$ cat src/rtl/zeroriscy_sim_periph.sv
// Simulation peripheral on the crossbar's peripheral slave port: tohost/halt register,
// buffered 8N1 UART transmitter and a 64-bit mtime/mtimecmp timer with interrupt.
module zeroriscy_sim_periph #(
    parameter int unsigned FIFO_DEPTH = 16,
    parameter int unsigned BAUD_DIV   = 16,
    parameter int unsigned TIMER_DIV  = 1
) (
    input  logic        clk,
    input  logic        rst_n,
    input  logic        p_req,
    input  logic        p_we,
    input  logic [3:0]  p_be,
    input  logic [31:0] p_addr,
    input  logic [31:0] p_wdata,
    output logic [31:0] p_rdata,
    output logic        p_err,
    output logic        uart_tx_o,
    output logic        timer_irq_o,
    output logic        halt_o,
    output logic [31:0] exit_code_o
);
    localparam int unsigned PtrW  = $clog2(FIFO_DEPTH);
    localparam int unsigned CntW  = PtrW + 1;
    localparam int unsigned BaudW = $clog2(BAUD_DIV);
    localparam int unsigned PreW  = (TIMER_DIV > 1) ? $clog2(TIMER_DIV) : 1;
    localparam logic [CntW-1:0]  Full     = CntW'(FIFO_DEPTH);
    localparam logic [BaudW-1:0] BaudLast = BaudW'(BAUD_DIV - 1);
    localparam logic [PreW-1:0]  PreLast  = PreW'(TIMER_DIV - 1);

    typedef enum logic [1:0] {StIdle, StStart, StData, StStop} tx_state_e;

    function automatic logic [31:0] be_merge(input logic [31:0] old_v, input logic [31:0] new_v,
                                             input logic [3:0] be);
        logic [31:0] r;
        r = old_v;
        for (int i = 0; i < 4; i++) begin
            if (be[i]) r[8*i +: 8] = new_v[8*i +: 8];
        end
        return r;
    endfunction

    logic [3:0]      off;
    logic            unused_addr;
    logic            wr, rd;
    logic            wr_tohost, wr_tx, wr_stat, wr_mlo, wr_mhi, wr_clo, wr_chi;
    logic [31:0]     rdata_q, rd_data;
    logic            err_q, rd_err;
    logic [31:0]     tohost_q, tohost_new;
    logic            halt_q;
    logic [31:0]     exit_q;
    logic [7:0]      fifo_mem [FIFO_DEPTH];
    logic [PtrW-1:0] wptr_q, rptr_q;
    logic [CntW-1:0] cnt_q, cnt_d;
    logic            ovf_q, ovf_d;
    logic            fifo_nonempty, push, pop;
    tx_state_e       state_q;
    logic [BaudW-1:0] baud_q;
    logic            baud_last;
    logic [2:0]      bit_q;
    logic [7:0]      shift_q;
    logic            tx_q;
    logic [PreW-1:0] presc_q, presc_d;
    logic            tick;
    logic [63:0]     mtime_q, mtime_d, mtime_inc, mtimecmp_q, cmp_d;

    assign off         = p_addr[5:2];
    assign unused_addr = ^{p_addr[31:6], p_addr[1:0]};
    assign wr          = p_req & p_we;
    assign rd          = p_req & ~p_we;
    assign wr_tohost   = wr && (off == 4'd0);
    assign wr_tx       = wr && (off == 4'd1) && p_be[0];
    assign wr_stat     = wr && (off == 4'd2);
    assign wr_mlo      = wr && (off == 4'd4);
    assign wr_mhi      = wr && (off == 4'd5);
    assign wr_clo      = wr && (off == 4'd6);
    assign wr_chi      = wr && (off == 4'd7);
    assign tohost_new  = be_merge(tohost_q, p_wdata, p_be);

    // FIFO: a push while full is dropped even if a pop happens in the same cycle
    assign fifo_nonempty = (cnt_q != '0);
    assign push          = wr_tx && (cnt_q != Full);
    assign baud_last     = (baud_q == BaudLast);
    assign pop           = fifo_nonempty &&
                           ((state_q == StIdle) || ((state_q == StStop) && baud_last));

    always_comb begin
        cnt_d = cnt_q;
        case ({push, pop})
            2'b10:   cnt_d = cnt_q + CntW'(1);
            2'b01:   cnt_d = cnt_q - CntW'(1);
            default: cnt_d = cnt_q;
        endcase
        ovf_d = ovf_q;
        if (wr_stat && p_be[1] && p_wdata[9]) ovf_d = 1'b0;
        if (wr_tx && (cnt_q == Full)) ovf_d = 1'b1;
    end

    // A write to one mtime half replaces that half and suppresses the pending increment
    assign tick      = (presc_q == PreLast);
    assign mtime_inc = mtime_q + 64'd1;

    always_comb begin
        presc_d = tick ? '0 : presc_q + PreW'(1);
        mtime_d = tick ? mtime_inc : mtime_q;
        if (wr_mlo) mtime_d = {mtime_q[63:32], be_merge(mtime_q[31:0], p_wdata, p_be)};
        if (wr_mhi) mtime_d = {be_merge(mtime_q[63:32], p_wdata, p_be), mtime_q[31:0]};
        cmp_d = mtimecmp_q;
        if (wr_clo) cmp_d = {mtimecmp_q[63:32], be_merge(mtimecmp_q[31:0], p_wdata, p_be)};
        if (wr_chi) cmp_d = {be_merge(mtimecmp_q[63:32], p_wdata, p_be), mtimecmp_q[31:0]};
    end

    always_comb begin
        rd_data = '0;
        rd_err  = 1'b0;
        case (off)
            4'd0: rd_data = tohost_q;
            4'd1: rd_data = '0;
            4'd2: begin
                rd_data[9]   = ovf_q;
                rd_data[8]   = (state_q != StIdle);
                rd_data[7:0] = 8'(cnt_q);
            end
            4'd4:    rd_data = mtime_q[31:0];
            4'd5:    rd_data = mtime_q[63:32];
            4'd6:    rd_data = mtimecmp_q[31:0];
            4'd7:    rd_data = mtimecmp_q[63:32];
            default: rd_err  = 1'b1;
        endcase
    end

    always_ff @(posedge clk) begin
        if (push) fifo_mem[wptr_q] <= p_wdata[7:0];
    end

    always_ff @(posedge clk or negedge rst_n) begin
        if (!rst_n) begin
            rdata_q    <= '0;
            err_q      <= 1'b0;
            tohost_q   <= '0;
            halt_q     <= 1'b0;
            exit_q     <= '0;
            wptr_q     <= '0;
            rptr_q     <= '0;
            cnt_q      <= '0;
            ovf_q      <= 1'b0;
            presc_q    <= '0;
            mtime_q    <= '0;
            mtimecmp_q <= '1;
        end else begin
            if (rd) begin
                rdata_q <= rd_data;
                err_q   <= rd_err;
            end
            if (wr_tohost) begin
                tohost_q <= tohost_new;
                if (tohost_new != '0) begin
                    halt_q <= 1'b1;
                    exit_q <= tohost_new;
                end
            end
            if (push) wptr_q <= wptr_q + PtrW'(1);
            if (pop)  rptr_q <= rptr_q + PtrW'(1);
            cnt_q      <= cnt_d;
            ovf_q      <= ovf_d;
            presc_q    <= presc_d;
            mtime_q    <= mtime_d;
            mtimecmp_q <= cmp_d;
        end
    end

    always_ff @(posedge clk or negedge rst_n) begin
        if (!rst_n) begin
            state_q <= StIdle;
            baud_q  <= '0;
            bit_q   <= '0;
            shift_q <= '0;
            tx_q    <= 1'b1;
        end else begin
            case (state_q)
                StIdle: begin
                    baud_q <= '0;
                    if (pop) begin
                        state_q <= StStart;
                        shift_q <= fifo_mem[rptr_q];
                        tx_q    <= 1'b0;
                    end
                end
                StStart: begin
                    if (baud_last) begin
                        baud_q  <= '0;
                        bit_q   <= '0;
                        state_q <= StData;
                        tx_q    <= shift_q[0];
                        shift_q <= shift_q >> 1;
                    end else begin
                        baud_q <= baud_q + BaudW'(1);
                    end
                end
                StData: begin
                    if (baud_last) begin
                        baud_q <= '0;
                        if (bit_q == 3'd7) begin
                            state_q <= StStop;
                            tx_q    <= 1'b1;
                        end else begin
                            bit_q   <= bit_q + 3'd1;
                            tx_q    <= shift_q[0];
                            shift_q <= shift_q >> 1;
                        end
                    end else begin
                        baud_q <= baud_q + BaudW'(1);
                    end
                end
                StStop: begin
                    if (baud_last) begin
                        baud_q <= '0;
                        if (pop) begin
                            state_q <= StStart;
                            shift_q <= fifo_mem[rptr_q];
                            tx_q    <= 1'b0;
                        end else begin
                            state_q <= StIdle;
                        end
                    end else begin
                        baud_q <= baud_q + BaudW'(1);
                    end
                end
                default: begin
                    state_q <= StIdle;
                    tx_q    <= 1'b1;
                end
            endcase
        end
    end

    assign p_rdata     = rdata_q;
    assign p_err       = err_q;
    assign uart_tx_o   = tx_q;
    assign timer_irq_o = (mtime_q >= mtimecmp_q);
    assign halt_o      = halt_q;
    assign exit_code_o = exit_q;

endmodule

$ cat config.mk
export PLATFORM = asap7
export DESIGN_NAME = zeroriscy_sim_periph
export DESIGN_NICKNAME = d
export VERILOG_FILES = /design/src/rtl/zeroriscy_sim_periph.sv
export SDC_FILE = /design/constraint.sdc
export NUM_CORES = 1
export LEC_CHECK = 0
export BUFFER_PORTS_ARGS = -buffer_cell BUFx2_ASAP7_75t_R
export CORE_ASPECT_RATIO = 1.25
export CORE_MARGIN = 1
export CORE_UTILIZATION = 60
export CORNER = WC
export DETAILED_ROUTE_END_ITERATION = 8
export HOLD_SLACK_MARGIN = 15.0
export MAX_ROUTING_LAYER = M5
export PLACE_DENSITY = 0.81
export SLEW_MARGIN = 20
export SYNTH_ARGS = -nofsm -noshare
export SYNTH_HDL_FRONTEND = slang
export SYNTH_SLANG_ARGS = --single-unit
$ cat constraint.sdc
# times in ps, capacitances in fF
create_clock -name clk -period 1110 [get_ports clk]
set_input_delay 55.5 -clock clk [delete_from_list [all_inputs] [get_ports clk]]
set_output_delay 55.5 -clock clk [all_outputs]
set_load 1 [all_outputs]
$ cat asap7_excerpts/config.mk
# From asap7/config.mk (excerpt)
# The design's config.mk overrides what is set with ?=.
export DONT_USE_CELLS          = *x1p*_ASAP7* *xp*_ASAP7*
export DONT_USE_CELLS          += SDF* ICG*
export IO_PLACER_H             ?= M4
export IO_PLACER_V             ?= M5
export MIN_ROUTING_LAYER       ?= M2
export MIN_CLK_ROUTING_LAYER   ?= M4
export MAX_ROUTING_LAYER       ?= M7
$ cat asap7_excerpts/tech.lef
# From asap7/lef/asap7_tech_1x_201209.lef (excerpt)
LAYER M2
  TYPE ROUTING ;
  DIRECTION HORIZONTAL ;
  WIDTH 0.018 ;
  PITCH 0.045 0.036 ;
END M2
LAYER M3
  TYPE ROUTING ;
  DIRECTION VERTICAL ;
  PITCH 0.036 ;
  WIDTH 0.018 ;
END M3
LAYER M4
  TYPE ROUTING ;
  DIRECTION HORIZONTAL ;
  PITCH 0.048 ;
  WIDTH 0.024 ;
END M4
LAYER M5
  TYPE ROUTING ;
  DIRECTION VERTICAL ;
  PITCH 0.048 ;
  WIDTH 0.024 ;
END M5
LAYER M6
  TYPE ROUTING ;
  DIRECTION HORIZONTAL ;
  PITCH 0.064 ;
  WIDTH 0.032 ;
END M6
LAYER M7
  TYPE ROUTING ;
  DIRECTION VERTICAL ;
  PITCH 0.064 ;
  WIDTH 0.032 ;
  TYPE ROUTING ;
  DIRECTION VERTICAL ;
END M7
# From asap7/lef/asap7sc7p5t_28_R_1x_220121a.lef (excerpt)
SITE asap7sc7p5t
  CLASS CORE ;
  SIZE 0.054 BY 0.270 ;
END asap7sc7p5t
$ cat asap7_excerpts/setRC.tcl
# From asap7/setRC.tcl (excerpt)
# Resistance in kohm and capacitance in fF, per um of wire. Final timing uses extracted values instead.
set_layer_rc -layer M2 -resistance 4.62311E-02 -capacitance 1.84542E-01
set_layer_rc -layer M3 -resistance 3.63251E-02 -capacitance 1.53955E-01
set_layer_rc -layer M4 -resistance 2.03083E-02 -capacitance 1.89434E-01
set_layer_rc -layer M5 -resistance 1.93005E-02 -capacitance 1.71593E-01
set_layer_rc -layer M6 -resistance 1.18619E-02 -capacitance 1.76146E-01
set_layer_rc -layer M7 -resistance 1.25311E-02 -capacitance 1.47030E-01
set_wire_rc -signal -resistance 3.23151E-02 -capacitance 1.73323E-01
set_wire_rc -clock -resistance 5.13971E-02 -capacitance 1.44549E-01
$ cat asap7_excerpts/cells.lib
/* An excerpt, not the whole library; the values are those that the flow read. Cells: for some kinds
   of gate, the type with the most total area after synthesis (run 1). It also covers part of the
   worst setup path after layout (run 1). Delay tables are given for some arcs of that path, cut to
   the rows and columns near its slews and loads. Of an arc's conditions, only those that set its
   delay on the path are kept. Further tables are examples, with their first few index points only.
   Units and nominal conditions, the same in each file, are given once. Everything else is left out.
   */
/* asap7/lib/NLDM/asap7sc7p5t_AO_RVT_SS_nldm_211120.lib.gz */
library (asap7sc7p5t_AO_RVT_SS_nldm_211120) {
  delay_model : table_lookup;
  capacitive_load_unit (1,ff);
  leakage_power_unit : "1pW";
  time_unit : "1ps";
  voltage_unit : "1V";
  input_threshold_pct_fall : 50;
  input_threshold_pct_rise : 50;
  nom_temperature : 100;
  nom_voltage : 0.63;
  output_threshold_pct_fall : 50;
  output_threshold_pct_rise : 50;
  slew_lower_threshold_pct_fall : 10;
  slew_lower_threshold_pct_rise : 10;
  slew_upper_threshold_pct_fall : 90;
  slew_upper_threshold_pct_rise : 90;
  operating_conditions (PVT_0P63V_100C) {
    process : 1;
    temperature : 100;
    voltage : 0.63;
  }
  lu_table_template (delay_template_7x7_x1) {
    variable_1 : input_net_transition;
    variable_2 : total_output_net_capacitance;
  }
  cell (AO221x1_ASAP7_75t_R) {
    area : 0.1458;
    pin (Y) {
      direction : output;
      function : "(A1 * A2) + (B1 * B2) + (C)";
      timing () {
        related_pin : "C";
        timing_sense : positive_unate;
        timing_type : combinational;
        when : "(A1 * !A2 * B1 * !B2)";
        cell_fall (delay_template_7x7_x1) {
          index_1 ("20, 40");
          index_2 ("1.44, 2.88");
          values ( \
            "53.4969, 62.5718", \
            "57.9364, 67.005" \
          );
        }
      }
    }
    pin (A1) {
      direction : input;
      capacitance : 0.437155;
    }
    pin (A2) {
      direction : input;
      capacitance : 0.404668;
    }
    pin (B1) {
      direction : input;
      capacitance : 0.483656;
    }
    pin (B2) {
      direction : input;
      capacitance : 0.451061;
    }
    pin (C) {
      direction : input;
      capacitance : 0.447895;
    }
  }
}
/* asap7/lib/NLDM/asap7sc7p5t_INVBUF_RVT_SS_nldm_220122.lib.gz */
library (asap7sc7p5t_INVBUF_RVT_SS_nldm_211120) {
  cell (BUFx2_ASAP7_75t_R) {
    area : 0.0729;
    leakage_power () {
      value : 1885.9;
    }
    pin (Y) {
      direction : output;
      function : "A";
    }
    pin (A) {
      direction : input;
      capacitance : 0.5065;
    }
  }
  cell (INVx1_ASAP7_75t_R) {
    area : 0.04374;
    leakage_power () {
      value : 707.158;
    }
    pin (Y) {
      direction : output;
      function : "!A";
    }
    pin (A) {
      direction : input;
      capacitance : 0.578766;
    }
  }
}
/* asap7/lib/NLDM/asap7sc7p5t_OA_RVT_SS_nldm_211120.lib.gz */
library (asap7sc7p5t_OA_RVT_SS_nldm_211120) {
  lu_table_template (delay_template_7x7_x1) {
    variable_1 : input_net_transition;
    variable_2 : total_output_net_capacitance;
  }
  cell (OA211x2_ASAP7_75t_R) {
    area : 0.11664;
    pin (Y) {
      direction : output;
      function : "(A1 * B * C) + (A2 * B * C)";
      timing () {
        related_pin : "C";
        timing_sense : positive_unate;
        timing_type : combinational;
        when : "(A1 * A2 * B)";
        cell_fall (delay_template_7x7_x1) {
          index_1 ("20, 40, 80");
          index_2 ("1.44, 2.88, 5.76");
          values ( \
            "60.2558, 66.5479, 76.3532", \
            "67.6786, 73.9354, 83.786", \
            "82.7357, 88.9136, 98.7675" \
          );
        }
      }
    }
    pin (A1) {
      direction : input;
      capacitance : 0.452518;
    }
    pin (A2) {
      direction : input;
      capacitance : 0.481403;
    }
    pin (B) {
      direction : input;
      capacitance : 0.364942;
    }
    pin (C) {
      direction : input;
      capacitance : 0.375156;
    }
  }
  cell (OA21x2_ASAP7_75t_R) {
    area : 0.10206;
    leakage_power () {
      value : 2495.68;
    }
    pin (Y) {
      direction : output;
      function : "(A1 * B) + (A2 * B)";
    }
    pin (A1) {
      direction : input;
      capacitance : 0.513005;
    }
    pin (A2) {
      direction : input;
      capacitance : 0.542924;
    }
    pin (B) {
      direction : input;
      capacitance : 0.531608;
    }
  }
}
/* asap7/lib/NLDM/asap7sc7p5t_SEQ_RVT_SS_nldm_220123.lib */
library (asap7sc7p5t_SEQ_RVT_SS_nldm_220123) {
  lu_table_template (delay_template_7x7) {
    variable_1 : input_net_transition;
    variable_2 : total_output_net_capacitance;
  }
  power_lut_template (passive_power_template_7x1) {
    variable_1 : input_transition_time;
  }
  cell (DFFASRHQNx1_ASAP7_75t_R) {
    area : 0.37908;
    leakage_power () {
      value : 4004.39;
    }
    pin (QN) {
      direction : output;
      function : "IQN";
      timing () {
        related_pin : "CLK";
        timing_sense : non_unate;
        timing_type : rising_edge;
        cell_rise (delay_template_7x7) {
          index_1 ("20, 40");
          index_2 ("5.76, 11.52, 23.04");
          values ( \
            "124.919, 163.711, 237.961", \
            "131.846, 170.7, 245.036" \
          );
        }
      }
    }
    pin (CLK) {
      direction : input;
      capacitance : 0.433982;
      internal_power () {
        when : "(!D * !RESETN * !SETN * !QN)";
        rise_power (passive_power_template_7x1) {
          index_1 ("5, 10, 20");
          values ( \
            "0.212268, 0.210696, 0.208206" \
          );
        }
      }
    }
    pin (D) {
      direction : input;
      capacitance : 0.527811;
    }
    pin (RESETN) {
      direction : input;
      capacitance : 0.704025;
    }
    pin (SETN) {
      direction : input;
      capacitance : 1.02641;
    }
    ff (IQN,IQNN) {
      clear : "!SETN";
      clocked_on : "CLK";
      next_state : "!D";
      preset : "!RESETN";
    }
  }
}
/* asap7/lib/NLDM/asap7sc7p5t_SIMPLE_RVT_SS_nldm_211120.lib.gz */
library (asap7sc7p5t_SIMPLE_RVT_SS_nldm_211120) {
  lu_table_template (delay_template_7x7_x1) {
    variable_1 : input_net_transition;
    variable_2 : total_output_net_capacitance;
  }
  cell (NAND2x1_ASAP7_75t_R) {
    area : 0.08748;
    leakage_power () {
      value : 1019.9;
    }
    pin (Y) {
      direction : output;
      function : "(!A) + (!B)";
    }
    pin (A) {
      direction : input;
      capacitance : 0.924899;
    }
    pin (B) {
      direction : input;
      capacitance : 0.924444;
    }
  }
  cell (OR3x1_ASAP7_75t_R) {
    area : 0.08748;
    pin (Y) {
      direction : output;
      function : "(A) + (B) + (C)";
      timing () {
        related_pin : "C";
        timing_sense : positive_unate;
        timing_type : combinational;
        cell_fall (delay_template_7x7_x1) {
          index_1 ("20, 40");
          index_2 ("1.44, 2.88");
          values ( \
            "51.8108, 60.8392", \
            "55.4759, 64.4735" \
          );
        }
      }
    }
    pin (A) {
      direction : input;
      capacitance : 0.549179;
    }
    pin (B) {
      direction : input;
      capacitance : 0.510903;
    }
    pin (C) {
      direction : input;
      capacitance : 0.511424;
    }
  }
  cell (XNOR2x2_ASAP7_75t_R) {
    area : 0.16038;
    pin (Y) {
      direction : output;
      function : "(A * B) + (!A * !B)";
      timing () {
        related_pin : "B";
        timing_sense : negative_unate;
        timing_type : combinational;
        when : "!A";
        cell_fall (delay_template_7x7_x1) {
          index_1 ("80, 160, 320");
          index_2 ("1.44, 2.88, 5.76");
          values ( \
            "69.093, 74.6678, 83.7015", \
            "80.7825, 86.3606, 95.3609", \
            "97.6364, 103.203, 112.251" \
          );
        }
      }
    }
    pin (A) {
      direction : input;
      capacitance : 0.902191;
    }
    pin (B) {
      direction : input;
      capacitance : 0.858791;
    }
  }
}
* Word-level counts from Yosys, hierarchy flattened
Memories as Yosys holds them, arrays and structs flattened. Cells that the tools add are included.
Cells by class: add/sub/neg operators 8, order comparisons 1, equal/unequal tests 32, muxes and demuxes 51, bitwise logic cells 5, reductions and logical operators 46
Operator list (count):
- 2-to-1 mux 64 bit | 4
- 2-to-1 mux 8 bit | 17
- case mux 22 bit (5 select lines) | 1
- adder 64 x 1 -> 64 bit (second input constant) | 1
- >= comparator 64 bit | 1
- case mux 10 bit (6 select lines) | 1
- AND reduction 3 bit | 13
- 2-to-1 mux 32 bit | 1
- inequality test 2 bit (second input constant) | 16
- case mux 8 bit (4 select lines) | 1
- nonzero test 32 bit | 1
- == test 4 x 3 -> 1 bit (second input constant) | 4
- logical AND 1 bit | 14
- adder 4 x 1 -> 4 bit (second input constant) | 3
- 2-to-1 mux 1 bit | 12
- 2-to-1 mux 2 bit | 5
- case mux 5 bit (2 select lines) | 1
- AND reduction 2 bit | 5
- 2-to-1 mux 3 bit | 3
- case mux 2 bit (4 select lines) | 1
- case mux 4 bit (2 select lines) | 1
- AND reduction 4 bit | 2
- nonzero test 2 bit | 4
- OR reduction 7 bit | 1
- 24 further kinds | 30
Word-level totals: register bits after elaboration 259, memory bits (writable) 128, input port bits 72, output and inout bits 68, word-level logic and storage cells 175, memories kept 1
Memory list:
- fifo_mem | words 16, width 8, rd ports 1, clocked after memory_dff 0, wr ports 1, RTL line 51 | logic [7:0] fifo_mem [FIFO_DEPTH];

* Logic depth before layout (Yosys ltp)
Gate-level depths: netlist (run 1).
depth after elaboration 7, mapped depth 11, depth with buffers taken out 11

* Least setup slack after synthesis (run 1)
OpenSTA, ideal clock, no wires.
path kind register to register, start point register mtime_q[0], end point register mtime_q[53], library setup time 33.0 ps, data arrival time 642.1 ps, data required time 1077.0 ps, path slack 435.0 ps, cell stages (with the launch flop) 9, buffers on the path 1, clock period less this slack 675.0 ps, cells stage by stage DFFASRHQNx1 > OR5x2 > OR5x1 > OR3x2 > OR5x1 > OR5x1 > OAI22x1 > AO32x1 > BUFx3
On the way: longest elaborated chain between the ends 4
Ends and longest elaborated chain:
- start: declaration | RTL line 64 | logic [63:0] mtime_q, mtime_d, mtime_inc, mtimecmp_q, cmp_d;
- start signal: assignment | RTL line 166 | mtime_q <= mtime_d;
- adder 64 x 1 -> 64 bit | RTL line 100 | assign mtime_inc = mtime_q + 64'd1;
- 2-to-1 mux 64 bit | RTL line 104 | mtime_d = tick ? mtime_inc : mtime_q;
- 2-to-1 mux 64 bit | RTL line 105 | if (wr_mlo) mtime_d = {mtime_q[63:32], be_merge(mtime_q[31:0], p_wdata, p_be)};
- 2-to-1 mux 64 bit | RTL line 106 | if (wr_mhi) mtime_d = {be_merge(mtime_q[63:32], p_wdata, p_be), mtime_q[31:0]};
No other way between the ends. The select of a mux whose other input is x is not followed. A chain may end at the register's enable or synchronous reset.

* Worst setup path in the final report (run 1)
start point register mtime_q[26], end point output timer_irq_o
On the way: longest elaborated chain between the ends 1
Ends and longest elaborated chain:
- >= comparator 64 bit | RTL line 239 | assign timer_irq_o = (mtime_q >= mtimecmp_q);
- end: declaration | RTL line 18 | output logic timer_irq_o,
No other way between the ends.

* The excerpt's cells in the synthesized netlist (run 1)
Instances and area:
- DFFASRHQNx1 | count 258, area 97.803 sq um
- NAND2x1 | count 353, area 30.880 sq um
- OA21x2 | count 266, area 27.148 sq um
- BUFx2 | count 188, area 13.705 sq um
- INVx1 | count 256, area 11.197 sq um
- OR3x1 | count 126, area 11.022 sq um
- OA211x2 | count 89, area 10.381 sq um
- XNOR2x2 | count 49, area 7.859 sq um
- AO221x1 | count 15, area 2.187 sq um
- other types (37) | count 849, area 117.121 sq um
- all cells | count 2449, area 329.304 sq um

* Worst setup path after layout (run 1), arc by arc
Loads are pin plus wire capacitance. Wire resistance can move a delay away from a plain table lookup.
Start of the path: path kind register to output, clock arrival at the launching flip-flop 137.8 ps
Arc by arc:
- DFFASRHQNx1 | pins CLK->QN, transitions rise->rise, wire delay to the input 0.0 ps, input transition 25.3 ps, load 7.12 fF, arc delay 135.4 ps
- XNOR2x2 | pins B->Y, transitions rise->fall, wire delay to the input 1.3 ps, input transition 123.0 ps, load 0.93 fF, arc delay 73.4 ps
- OA21x2 | pins B->Y, transitions fall->fall, wire delay to the input 0.1 ps, input transition 18.0 ps, load 1.46 fF, arc delay 29.7 ps
- AO222x2 | pins B1->Y, transitions fall->fall, wire delay to the input 0.1 ps, input transition 18.6 ps, load 0.44 fF, arc delay 61.5 ps
- OA211x2 | pins C->Y, transitions fall->fall, wire delay to the input 0.0 ps, input transition 20.1 ps, load 0.61 fF, arc delay 56.7 ps
- OR3x1 | pins C->Y, transitions fall->fall, wire delay to the input 0.0 ps, input transition 20.0 ps, load 1.85 fF, arc delay 54.2 ps
- AO221x1 | pins C->Y, transitions fall->fall, wire delay to the input 0.3 ps, input transition 30.8 ps, load 1.91 fF, arc delay 58.7 ps
- AO21x1 | pins A1->Y, transitions fall->fall, wire delay to the input 0.4 ps, input transition 31.8 ps, load 1.51 fF, arc delay 42.4 ps
- BUFx2 | pins A->Y, transitions fall->fall, wire delay to the input 0.3 ps, input transition 23.3 ps, load 1.26 fF, arc delay 33.5 ps
At the end point: data arrival time 686.0 ps, data required time 1054.5 ps, path slack 368.5 ps

==> results of run 1 <==
==> kinds of logic after synthesis <==
kind of cell               after synthesis  synth area share [%]
and+or+nand+nor                        787                  21.6
AOI/OAI and AO/OA                      751                  26.1
buffers and inverters                  458                  8.08
DFF                                    386                  41.0
xor gates and xnor gates                56                  2.73
adders and majority gates               10                 0.443
other                                    1                0.0133
==> synthesized netlist by cell type, types with 4 or more instances <==
| cell type | number | area (sq um) |
|---|---|---|
| OR4x1 | 41 | 4.18 |
| AOI21x1 | 62 | 7.23 |
| MAJx2 | 8 | 1.05 |
| BUFx6f | 7 | 1.02 |
| OA211x2 | 89 | 10.4 |
| AO32x1 | 17 | 1.98 |
| AND2x2 | 40 | 3.50 |
| BUFx2 | 188 | 13.7 |
| OR5x1 | 13 | 1.52 |
| AO21x1 | 119 | 10.4 |
| AND3x1 | 86 | 7.52 |
| DFFASRHQNx1 | 258 | 97.8 |
| AO222x2 | 4 | 0.700 |
| OR3x1 | 126 | 11.0 |
| OR2x2 | 40 | 3.50 |
| XNOR2x2 | 49 | 7.86 |
| INVx1 | 256 | 11.2 |
| AO221x1 | 15 | 2.19 |
| OA22x2 | 28 | 4.08 |
| AO22x1 | 20 | 2.62 |
| OAI21x1 | 26 | 3.03 |
| BUFx3 | 5 | 0.437 |
| OAI22x1 | 50 | 7.29 |
| AND4x1 | 20 | 2.04 |
| DFFHQNx1 | 128 | 37.3 |
| AND5x1 | 6 | 0.700 |
| NAND2x1 | 353 | 30.9 |
| OA222x2 | 27 | 4.72 |
| AOI22x1 | 24 | 3.50 |
| XOR2x2 | 7 | 1.12 |
| OA21x2 | 266 | 27.1 |
| NOR2x1 | 48 | 4.20 |
==> report_power, final <==
part           leakage, nW  total [mW]  switching [mW]  internal, mW
logic                 2700       0.191          0.0851         0.103
registers             1090       0.407          0.0609         0.346
clock network          219       0.265           0.117         0.148
==> flip-flops by register name, summed over array words and instances (netlist names) <==
signal / flops
state_q: 2
cnt_q: 5
mtime_q: 64
wptr_q: 4
fifo_mem: 128
exit_code_o: 32
p_err: 1
shift_q: 8
ovf_q: 1
tohost_q: 32
uart_tx_o: 1
baud_q: 4
p_rdata: 32
halt_o: 1
rptr_q: 4
bit_q: 3
mtimecmp_q: 64
==> cell type report <==
type                            instances  area, sq um  share of cell area [%]
Tap cell                              192         5.60                    1.56
Sequential cell                       386          135                    37.7
Inverter                              256         11.2                    3.12
Tie cell                              258         11.3                    3.15
Clock inverter                          9        0.642                   0.179
Multi-Input combinational cell       1604          168                    46.7
Timing Repair Buffer                  223         17.5                    4.89
Clock buffer                           31         9.59                    2.68
==> per-layer routing <==
layer / GRT usage (%) / wire (microns) / share of wire (%) / up-vias
M7: - / 0 / 0 / -
M5: 7.88 / 693 / 8.2 / 0
M4: 2.10 / 880 / 10 / 325
M2: 30.0 / 2360 / 28 / 13500
M3: 33.6 / 4470 / 53 / 1965
M1: - / - / - / 8789
M6: - / 0 / 0 / 0
==> path summary, 6_finish.rpt <==
check / from / endpoint / slack, ps / cells after the start
max in group asynchronous: rst_n / mtimecmp_q[25] / 949 / 4
min reg2reg: fifo_mem[0][6] / fifo_mem[0][6] / 81 / 1
min: p_wdata[15] / mtime_q[15] / 19 / 5
min in group asynchronous: rst_n / tohost_q[21] / 30 / 4
max reg2reg: mtime_q[0] / mtime_q[53] / 385 / 7
max: mtime_q[26] / timer_irq_o / 369 / 8
==> critical path: stages (launching register included) <==
cell and delay, ps:
DFFASRHQNx1 135, XNOR2x2 73, OA21x2 30, AO222x2 61, OA211x2 57, OR3x1 54
AO221x1 59, AO21x1 42, BUFx2 34
==> through the flow <==
stage | setup WS [ps] | util, % | hold slack (ps) | instances
after floorplan | 435 | - | 12.7 | 2706
after global placement | 409 | 63.0 | 79.6 | 2833
after detailed placement | 406 | 63.0 | 81.9 | 2833
after CTS | 374 | 65.9 | 15.1 | 2950
after global routing | 357 | 66.2 | 16.5 | 2959
final | 369 | 66.2 | 18.8 | 2959
==> impl_metrics.yaml, run 1 <==
clock_network:
  clock_path_buffers: 3
  clock-sinks: 386
  clock_latency_ps: 139
  cts_hold_buffers: 77
  root_buffer: "BUFx8"
  cts_setup_buffers: 0
  clk_pin_slew_worst_paths_ps: 25
  cts.htree.levels: 1
  cts_buffers: 22
  cts_tree: "built"
global_routing:
  grt.total_usage_pct: 19.7
  grt_start_max_net_pins: 93
  grt_first_pass_wirelength_microns: 12400
  grt_overflow: 0
  first_global_vias: 21800
synthesis:
  ys.warnings.count: 1
  synthArstFlopShare_pct: 66.8
  ys_types: 46
  synth_ff_type: "DFFASRHQNx1"
  netlist_area_sq_um: 329
  synth_cells: 2449
  ys_seq_area_share_pct: 41.0
  post_synth.cell_area_avg_sq_um: 0.134
  ys_seq_elements: 386
placement:
  placed_cell_area_sq_um: 341
  io_buffers: 111
  post-dp-hpwl_microns: 5900
  gp_congestion: 0.693
sta:
  slew_viol_final: 0
  fin_crit_ps: 741
  fmaxAchievable_mhz: 1350
  min_period_over_period_pct: 66.8
  setup_violations: 0
  rsz0062_at_grt: "false"
  hold_viol: 0
  setup_tns_ps: 0
  relSlewSlack_pct: 22.5
  clock_skew_ps: 18.3
  tightest_slew_ps: 248
power:
  fin_total_pwr_uw: 863
  leakagePower_nw: 4000
  peakVddDrop_v: 0.00162
  power.density_nw_per_um2: 2410
die:
  ios: 140
  fp.dieArea_sq_um: 647
  die_y_microns: 28.2
  die_w_microns: 23.0
  start_util_pct: 60.8
  core_area_sq_um: 542
  rows: 96
run:
  max_cap_viol_count: 0
drt:
  vias: 24600
  drtAntennaViolNets: 0
  routedWlPerCell_microns: 2.84
  drtIter0Drc: 706
  wirelength_microns: 8400
  route.detailed.drc: 0
  drt_first_pass_iters: 5
  viasPerCell: 8.30
worst_setup_path:
  path_max_fanout: 7
  cp-end-kind: "output pin"
  cp.required_ps: 1055
  crit_type: "reg2out"
  start_kind: "register"
  crit_arrival_ps: 686
finish:
  final_common_cell: "NAND2x1"
  drive_above_1_share_pct: 30.0
  diodes: 0
  synthToLayoutAreaGrowth_pct: 8.87
  nFillCells: 2729
  final_area_sq_um: 359
  layout_common_cells: "NAND2x1, OA21x2, DFFASRHQNx1, TIEHIx1, INVx1"
  fin_nets: 2825
status:
  run_status: "complete, no violations"
worst_hold_path:
  hold_path.class: "in2reg"
Note: power is estimated with default switching activity, not from simulation.
==> inputs of run 2 (changes only) <==
Settings changed: ABC_AREA set to 1, PLACE_DENSITY 0.81 to 0.8.
Clock period 1110 ps to 692 ps, I/O delays scaled along.
==> run 2 against run 1 <==
Effect of this change: cell count rose by 16%; largest cell class unchanged; sequential cell count did not move; utilization decreased by 0.11 points; hold slack lost 1.0 ps; die area increased by 8.7%; via count is 9.3% higher; synthesized cell count rose by 15%; setup slack got worse by 330 ps; non-clock buffer count up 70.
==> impl_metrics.yaml, run 2 <==
status:
  run_status: "complete, no violations"
drt:
  vias: 26900
  drt-m2-wl_microns: 2610
  dr.max_layer_used: "M5"
  drtIter0Drc: 569
  drtAntennaViolNets: 0
  routedWlPerCell_microns: 2.74
  drt_first_pass_iters: 4
  wirelength_microns: 9400
  wl_m4_microns: 1080
  route.detailed.drc: 0
  viasPerCell: 7.83
  route.m3.wl_microns: 5140
finish:
  final_common_cell: "INVx1"
  seqCellArea_sq_um: 135
  diodes: 0
  largest_reg_flops: 128
  fin_cells: 3432
  layout_common_cells: "INVx1, AO21x1, NAND2x1"
  multi_input_area_sq_um: 190
  top_regs: "fifo_mem: 128 flops, mtime_q: 64 flops, mtimecmp_q: 64 flops"
  regMostFlops: "fifo_mem"
  drive_above_1_share_pct: 22.5
  nFillCells: 2989
  fin_nets: 3288
  synthToLayoutAreaGrowth_pct: 9.33
die:
  core_area_sq_um: 596
  die_w_microns: 23.9
  die_y_microns: 29.4
  rows: 101
  start_util_pct: 60.4
  ios: 140
  fp.dieArea_sq_um: 703
sta:
  setup_tns_ps: 0
  setup_violations: 0
  clock_skew_ps: 14.9
  fmaxAchievable_mhz: 1540
  finalWorstSetupSlack_ps: 42.2
  min_period_over_period_pct: 93.9
  slew_viol_final: 0
  rsz0062_at_grt: "false"
  hold_viol: 0
  tightest_slew_ps: 254
  hold_ws_ps: 17.7
  fin_crit_ps: 650
  relSlewSlack_pct: 20.7
synthesis:
  yosysTopAreaCellShare_pct: 27.1
  synth_cells: 2821
  post_synth.cell_area_avg_sq_um: 0.128
  synth_ff_type: "DFFASRHQNx1"
  ys.warnings.count: 1
  ys_types: 46
  netlist_area_sq_um: 360
  synthArstFlopShare_pct: 66.8
  ys_seq_area_share_pct: 37.5
  ys_seq_elements: 386
  synth.most_common_cell: "INVx1"
  synth_common_cells: "INVx1, AO21x1, NAND2x1"
  synth_area_leaders: "DFFASRHQNx1, DFFHQNx1, OAI21x1"
  synth_top_area_cell: "DFFASRHQNx1"
placement:
  place_ws_ps: 71.5
  io_buffers: 111
  placed_cells: 3269
  post-dp-hpwl_microns: 7070
  gp_congestion: 0.733
power:
  leakagePower_nw: 4220
  peakVddDrop_v: 0.00378
  power.density_nw_per_um2: 3850
worst_setup_path:
  rrSetupSlack_ps: 60
  cp-end-kind: "output pin"
  crit_type: "reg2out"
  rr_worst_depth: 10
  start_kind: "register"
  r2r_end: "cnt_q[3]"
  path_cells: "INVx1, NAND2x1, NAND3x1, NOR2x1, INVx1, NOR2x1, NAND2x1, NOR2x1, OAI21x1, NAND2x1, BUFx2"
  path_max_fanout: 6
  reg2reg_from: "state_q[1]"
  cp.required_ps: 657
  cp_slowest_cell: "DFFASRHQNx1"
  crit_arrival_ps: 615
  cp_slowest_stage_delay_ps: 127
clock_network:
  clock_path_buffers: 3
  cts.htree.levels: 1
  clock_latency_ps: 138
  clock-sinks: 386
  clk_pin_slew_worst_paths_ps: 25
  root_buffer: "BUFx8"
  cts_setup_buffers: 0
  cts_buffers: 22
  cts_tree: "built"
global_routing:
  grt.total_usage_pct: 20.5
  grt_start_max_net_pins: 62
  grt_overflow: 0
  grt_first_pass_wirelength_microns: 13800
  first_global_vias: 24300
run:
  max_cap_viol_count: 0
worst_hold_path:
  hold_path.class: "in2async"
run 2: cell types whose count changed after synthesis, sizes merged, moves of 42 or more:
cell,change
OA21,-169
OA211,-69
OR4,-42
INV,+201
AO21,+158
OR3,-95
AND2,+54
OAI21,+205
AOI22,+47
NOR2,+217
run 2: worst max-delay path: cells and delay by family, from the launching register on:
| kind | cells | cell delay, ps |
|---|---|---|
| compound gates | 1 | 16 |
| buf+inv | 3 | 125 |
| flops | 1 | 127 |
| simple gates | 7 | 209 |
run 2: final cells by class:
cell class,instances,share of cell area (%)
Timing Repair Buffer,293,5.73
Inverter,457,5.18
Clock buffer,31,2.13
Clock inverter,9,0.196
Sequential cell,386,34.3
Tie cell,258,2.86
Multi-Input combinational cell,1796,48.1
Tap cell,202,1.49
run 2: layer usage:
metal	track usage [%]	up-vias
M4	2.21	266
M5	5.85	0
M1	-	9685
M6	-	0
M2	31.5	14800
M7	-	-
M3	36.5	2122
run 2: through the flow:
stage	utilization [%]	power (mW)	cell area, sq um
after CTS	66.0	1.51	394
final	66.1	1.52	394
after detailed placement	63.0	1.12	376
after global routing	66.1	1.55	394
after global placement	62.9	1.11	375
after floorplan	-	1.04	372
run 2: cells by family (layout without fill, tap and decap cells):
group | count (synthesis) | count (layout) | share of synthesized area, %
fa+ha+maj | 28 | 28 | 1.06
other cells | 1 | 258 | 0.0121
flops | 386 | 386 | 37.5
buf+inv | 638 | 790 | 9.90
xor+xnor | 60 | 60 | 2.67
compound gates | 875 | 875 | 27.0
simple gates | 833 | 833 | 21.8
run 2: where the power goes:
group,leakage (nW),internal [mW],total (mW),switching [mW]
Combinational,3070,0.216,0.482,0.263
Clock,193,0.205,0.394,0.188
Sequential,956,0.544,0.642,0.0965
run 2: how the worst max path moves through the flow:
stage,start,to,depth (start not counted)
after global routing,mtime_q[60],timer_irq_o,11
after detailed placement,state_q[1],cnt_q[3],10
final,mtime_q[60],timer_irq_o,11
after CTS,mtime_q[60],timer_irq_o,11
after global placement,state_q[1],cnt_q[3],10
after floorplan,state_q[0],cnt_q[3],10
run 2: repair_timing:
action                                  in CTS  in global routing
hold buffers                               119                  2
endpoints found under the setup margin       0                  0
endpoints found under the hold margin      232                  2
==> inputs of run 3 (changes only) <==
Settings changed: TNS_END_PERCENT set to 50.
Clock period 692 ps to 669 ps, I/O delays scaled along.
==> run 3 against run 2 <==
Effect of this change: combinational power increased by 4%; register-to-register slack improved by 6 ps; global-route usage decreased by 0.085 points; hold slack improved by 2.3 ps; via count decreased by 0.18%; routed wire length decreased by 1.0%; sequential power increased by 3.4%; setup slack got worse by 8.7 ps; clock-buffer cell count increased by 3; highest routed layer unchanged.
==> impl_metrics.yaml, run 3 (synthesis gave the netlist of run 2 again) <==
status:
  run_status: "complete, no violations"
placement:
  post-dp-hpwl_microns: 7000
  gp_congestion: 0.740
  io_buffers: 111
sta:
  setup_tns_ps: 0
  fin_crit_ps: 636
  fmaxAchievable_mhz: 1570
  relSlewSlack_pct: 18.5
  tightest_slew_ps: 261
  hold_ws_ps: 20.0
  min_period_over_period_pct: 95.0
  clock_skew_ps: 15.4
  setup_violations: 0
  rsz0062_at_grt: "false"
  slew_viol_final: 0
  hold_viol: 0
worst_setup_path:
  cp-end-kind: "output pin"
  cp.required_ps: 636
  crit_start: "mtime_q[60]"
  crit_arrival_ps: 602
  crit_type: "reg2out"
  reg2reg_from: "state_q[0]"
  path_max_fanout: 6
  start_kind: "register"
drt:
  viasPerCell: 7.80
  drt_first_pass_iters: 4
  vias: 26800
  drtIter0Drc: 594
  wirelength_microns: 9300
  drtAntennaViolNets: 0
  route.detailed.drc: 0
  routedWlPerCell_microns: 2.71
global_routing:
  grt_first_pass_wirelength_microns: 13900
  grt_start_max_net_pins: 69
  grt_overflow: 0
  grt.total_usage_pct: 20.4
  first_global_vias: 24700
finish:
  top_regs: "fifo_mem: 128 flops, mtime_q: 64 flops, mtimecmp_q: 64 flops"
  drive_above_1_share_pct: 22.6
  final_common_cell: "INVx1"
  layout_common_cells: "INVx1, BUFx2, AO21x1"
  largest_reg_flops: 128
  multi_input_area_sq_um: 190
  synthToLayoutAreaGrowth_pct: 9.39
  seqCellArea_sq_um: 135
  nFillCells: 3010
  diodes: 0
  fin_nets: 3294
  regMostFlops: "fifo_mem"
worst_hold_path:
  hold_start: "p_wdata[12]"
  hold_path.class: "in2reg"
die:
  die_y_microns: 29.4
  start_util_pct: 60.4
  fp.dieArea_sq_um: 703
  rows: 101
  die_w_microns: 23.9
  ios: 140
  core_area_sq_um: 596
clock_network:
  clk_pin_slew_worst_paths_ps: 27
  clock-sinks: 386
  root_buffer: "BUFx8"
  cts_buffers: 22
  clock_path_buffers: 3
  cts.htree.levels: 1
  clock_latency_ps: 137
  cts_tree: "built"
power:
  power.density_nw_per_um2: 3960
  peakVddDrop_v: 0.00376
  fin_total_pwr_mw: 1.56
  leakagePower_nw: 4210
run:
  max_cap_viol_count: 0
[run 3: cell types whose count changed in the layout (fill, tap and decap cells not counted), sizes merged]
| cell | change |
|---|---|
| INV | -4 |
| BUF | +9 |
[run 3: worst max-delay path: stages, from the launching register on]
cell and delay [ps]:
DFFASRHQNx1 128, INVx1 71, NAND2x1 35, NAND3x1 33, NOR2x1 27, INVx1 21, NOR2x1 25, NAND2x1 32
NOR2x1 26, OAI21x1 16, NAND2x1 18, BUFx2 32
[run 3: final timing paths]
kind                                    to  slack, ps  depth (start not counted)
setup / recovery               timer_irq_o         33                         11
hold / removal              mtimecmp_q[12]         20                          5
setup reg to reg                  cnt_q[3]         66                         10
hold reg to reg            exit_code_o[20]         82                          1
max in group asynchronous   mtimecmp_q[11]        397                          7
min in group asynchronous      p_rdata[26]         27                          6
[run 3: what timing repair did]
item,CTS,global route
endpoints found under the hold margin,354,7
hold buffers,119,5
setup endpoints to repair,0,1
setup buffers,0,2
[run 3: stage by stage]
step / setup slack, ps / cells / cell area, sq um / util [%]
after floorplan: 89.0 / 3078 / 372 / -
after global placement: 78.3 / 3264 / 375 / 62.9
after detailed placement: 71.5 / 3266 / 375 / 62.9
after CTS: 9.10 / 3424 / 393 / 65.9
after global routing: 12.6 / 3437 / 394 / 66.1
final: 33.4 / 3437 / 394 / 66.1
[run 3: routing by layer]
layer  vias up  wire length [microns]  global-route usage, %
M7           -                      0                      -
M6           0                      0                      -
M5           0                    556                   6.01
M4         308                   1030                   2.59
M3        1981                   5080                   36.0
M2       14800                   2630                   31.3
M1        9696                      -                      -
[run 3: power breakdown]
group	internal [mW]	switching (mW)	total (mW)
registers	0.563	0.0996	0.664
logic	0.225	0.272	0.500
clock network	0.211	0.186	0.397
total	0.998	0.558	1.56
[run 3: layout make-up]
class	count	share of cell area [%]
Clock buffer	34	2.17
Clock inverter	5	0.0888
Inverter	457	5.17
Multi-Input combinational cell	1796	48.1
Sequential cell	386	34.3
Tap cell	202	1.49
Tie cell	258	2.86
Timing Repair Buffer	299	5.86
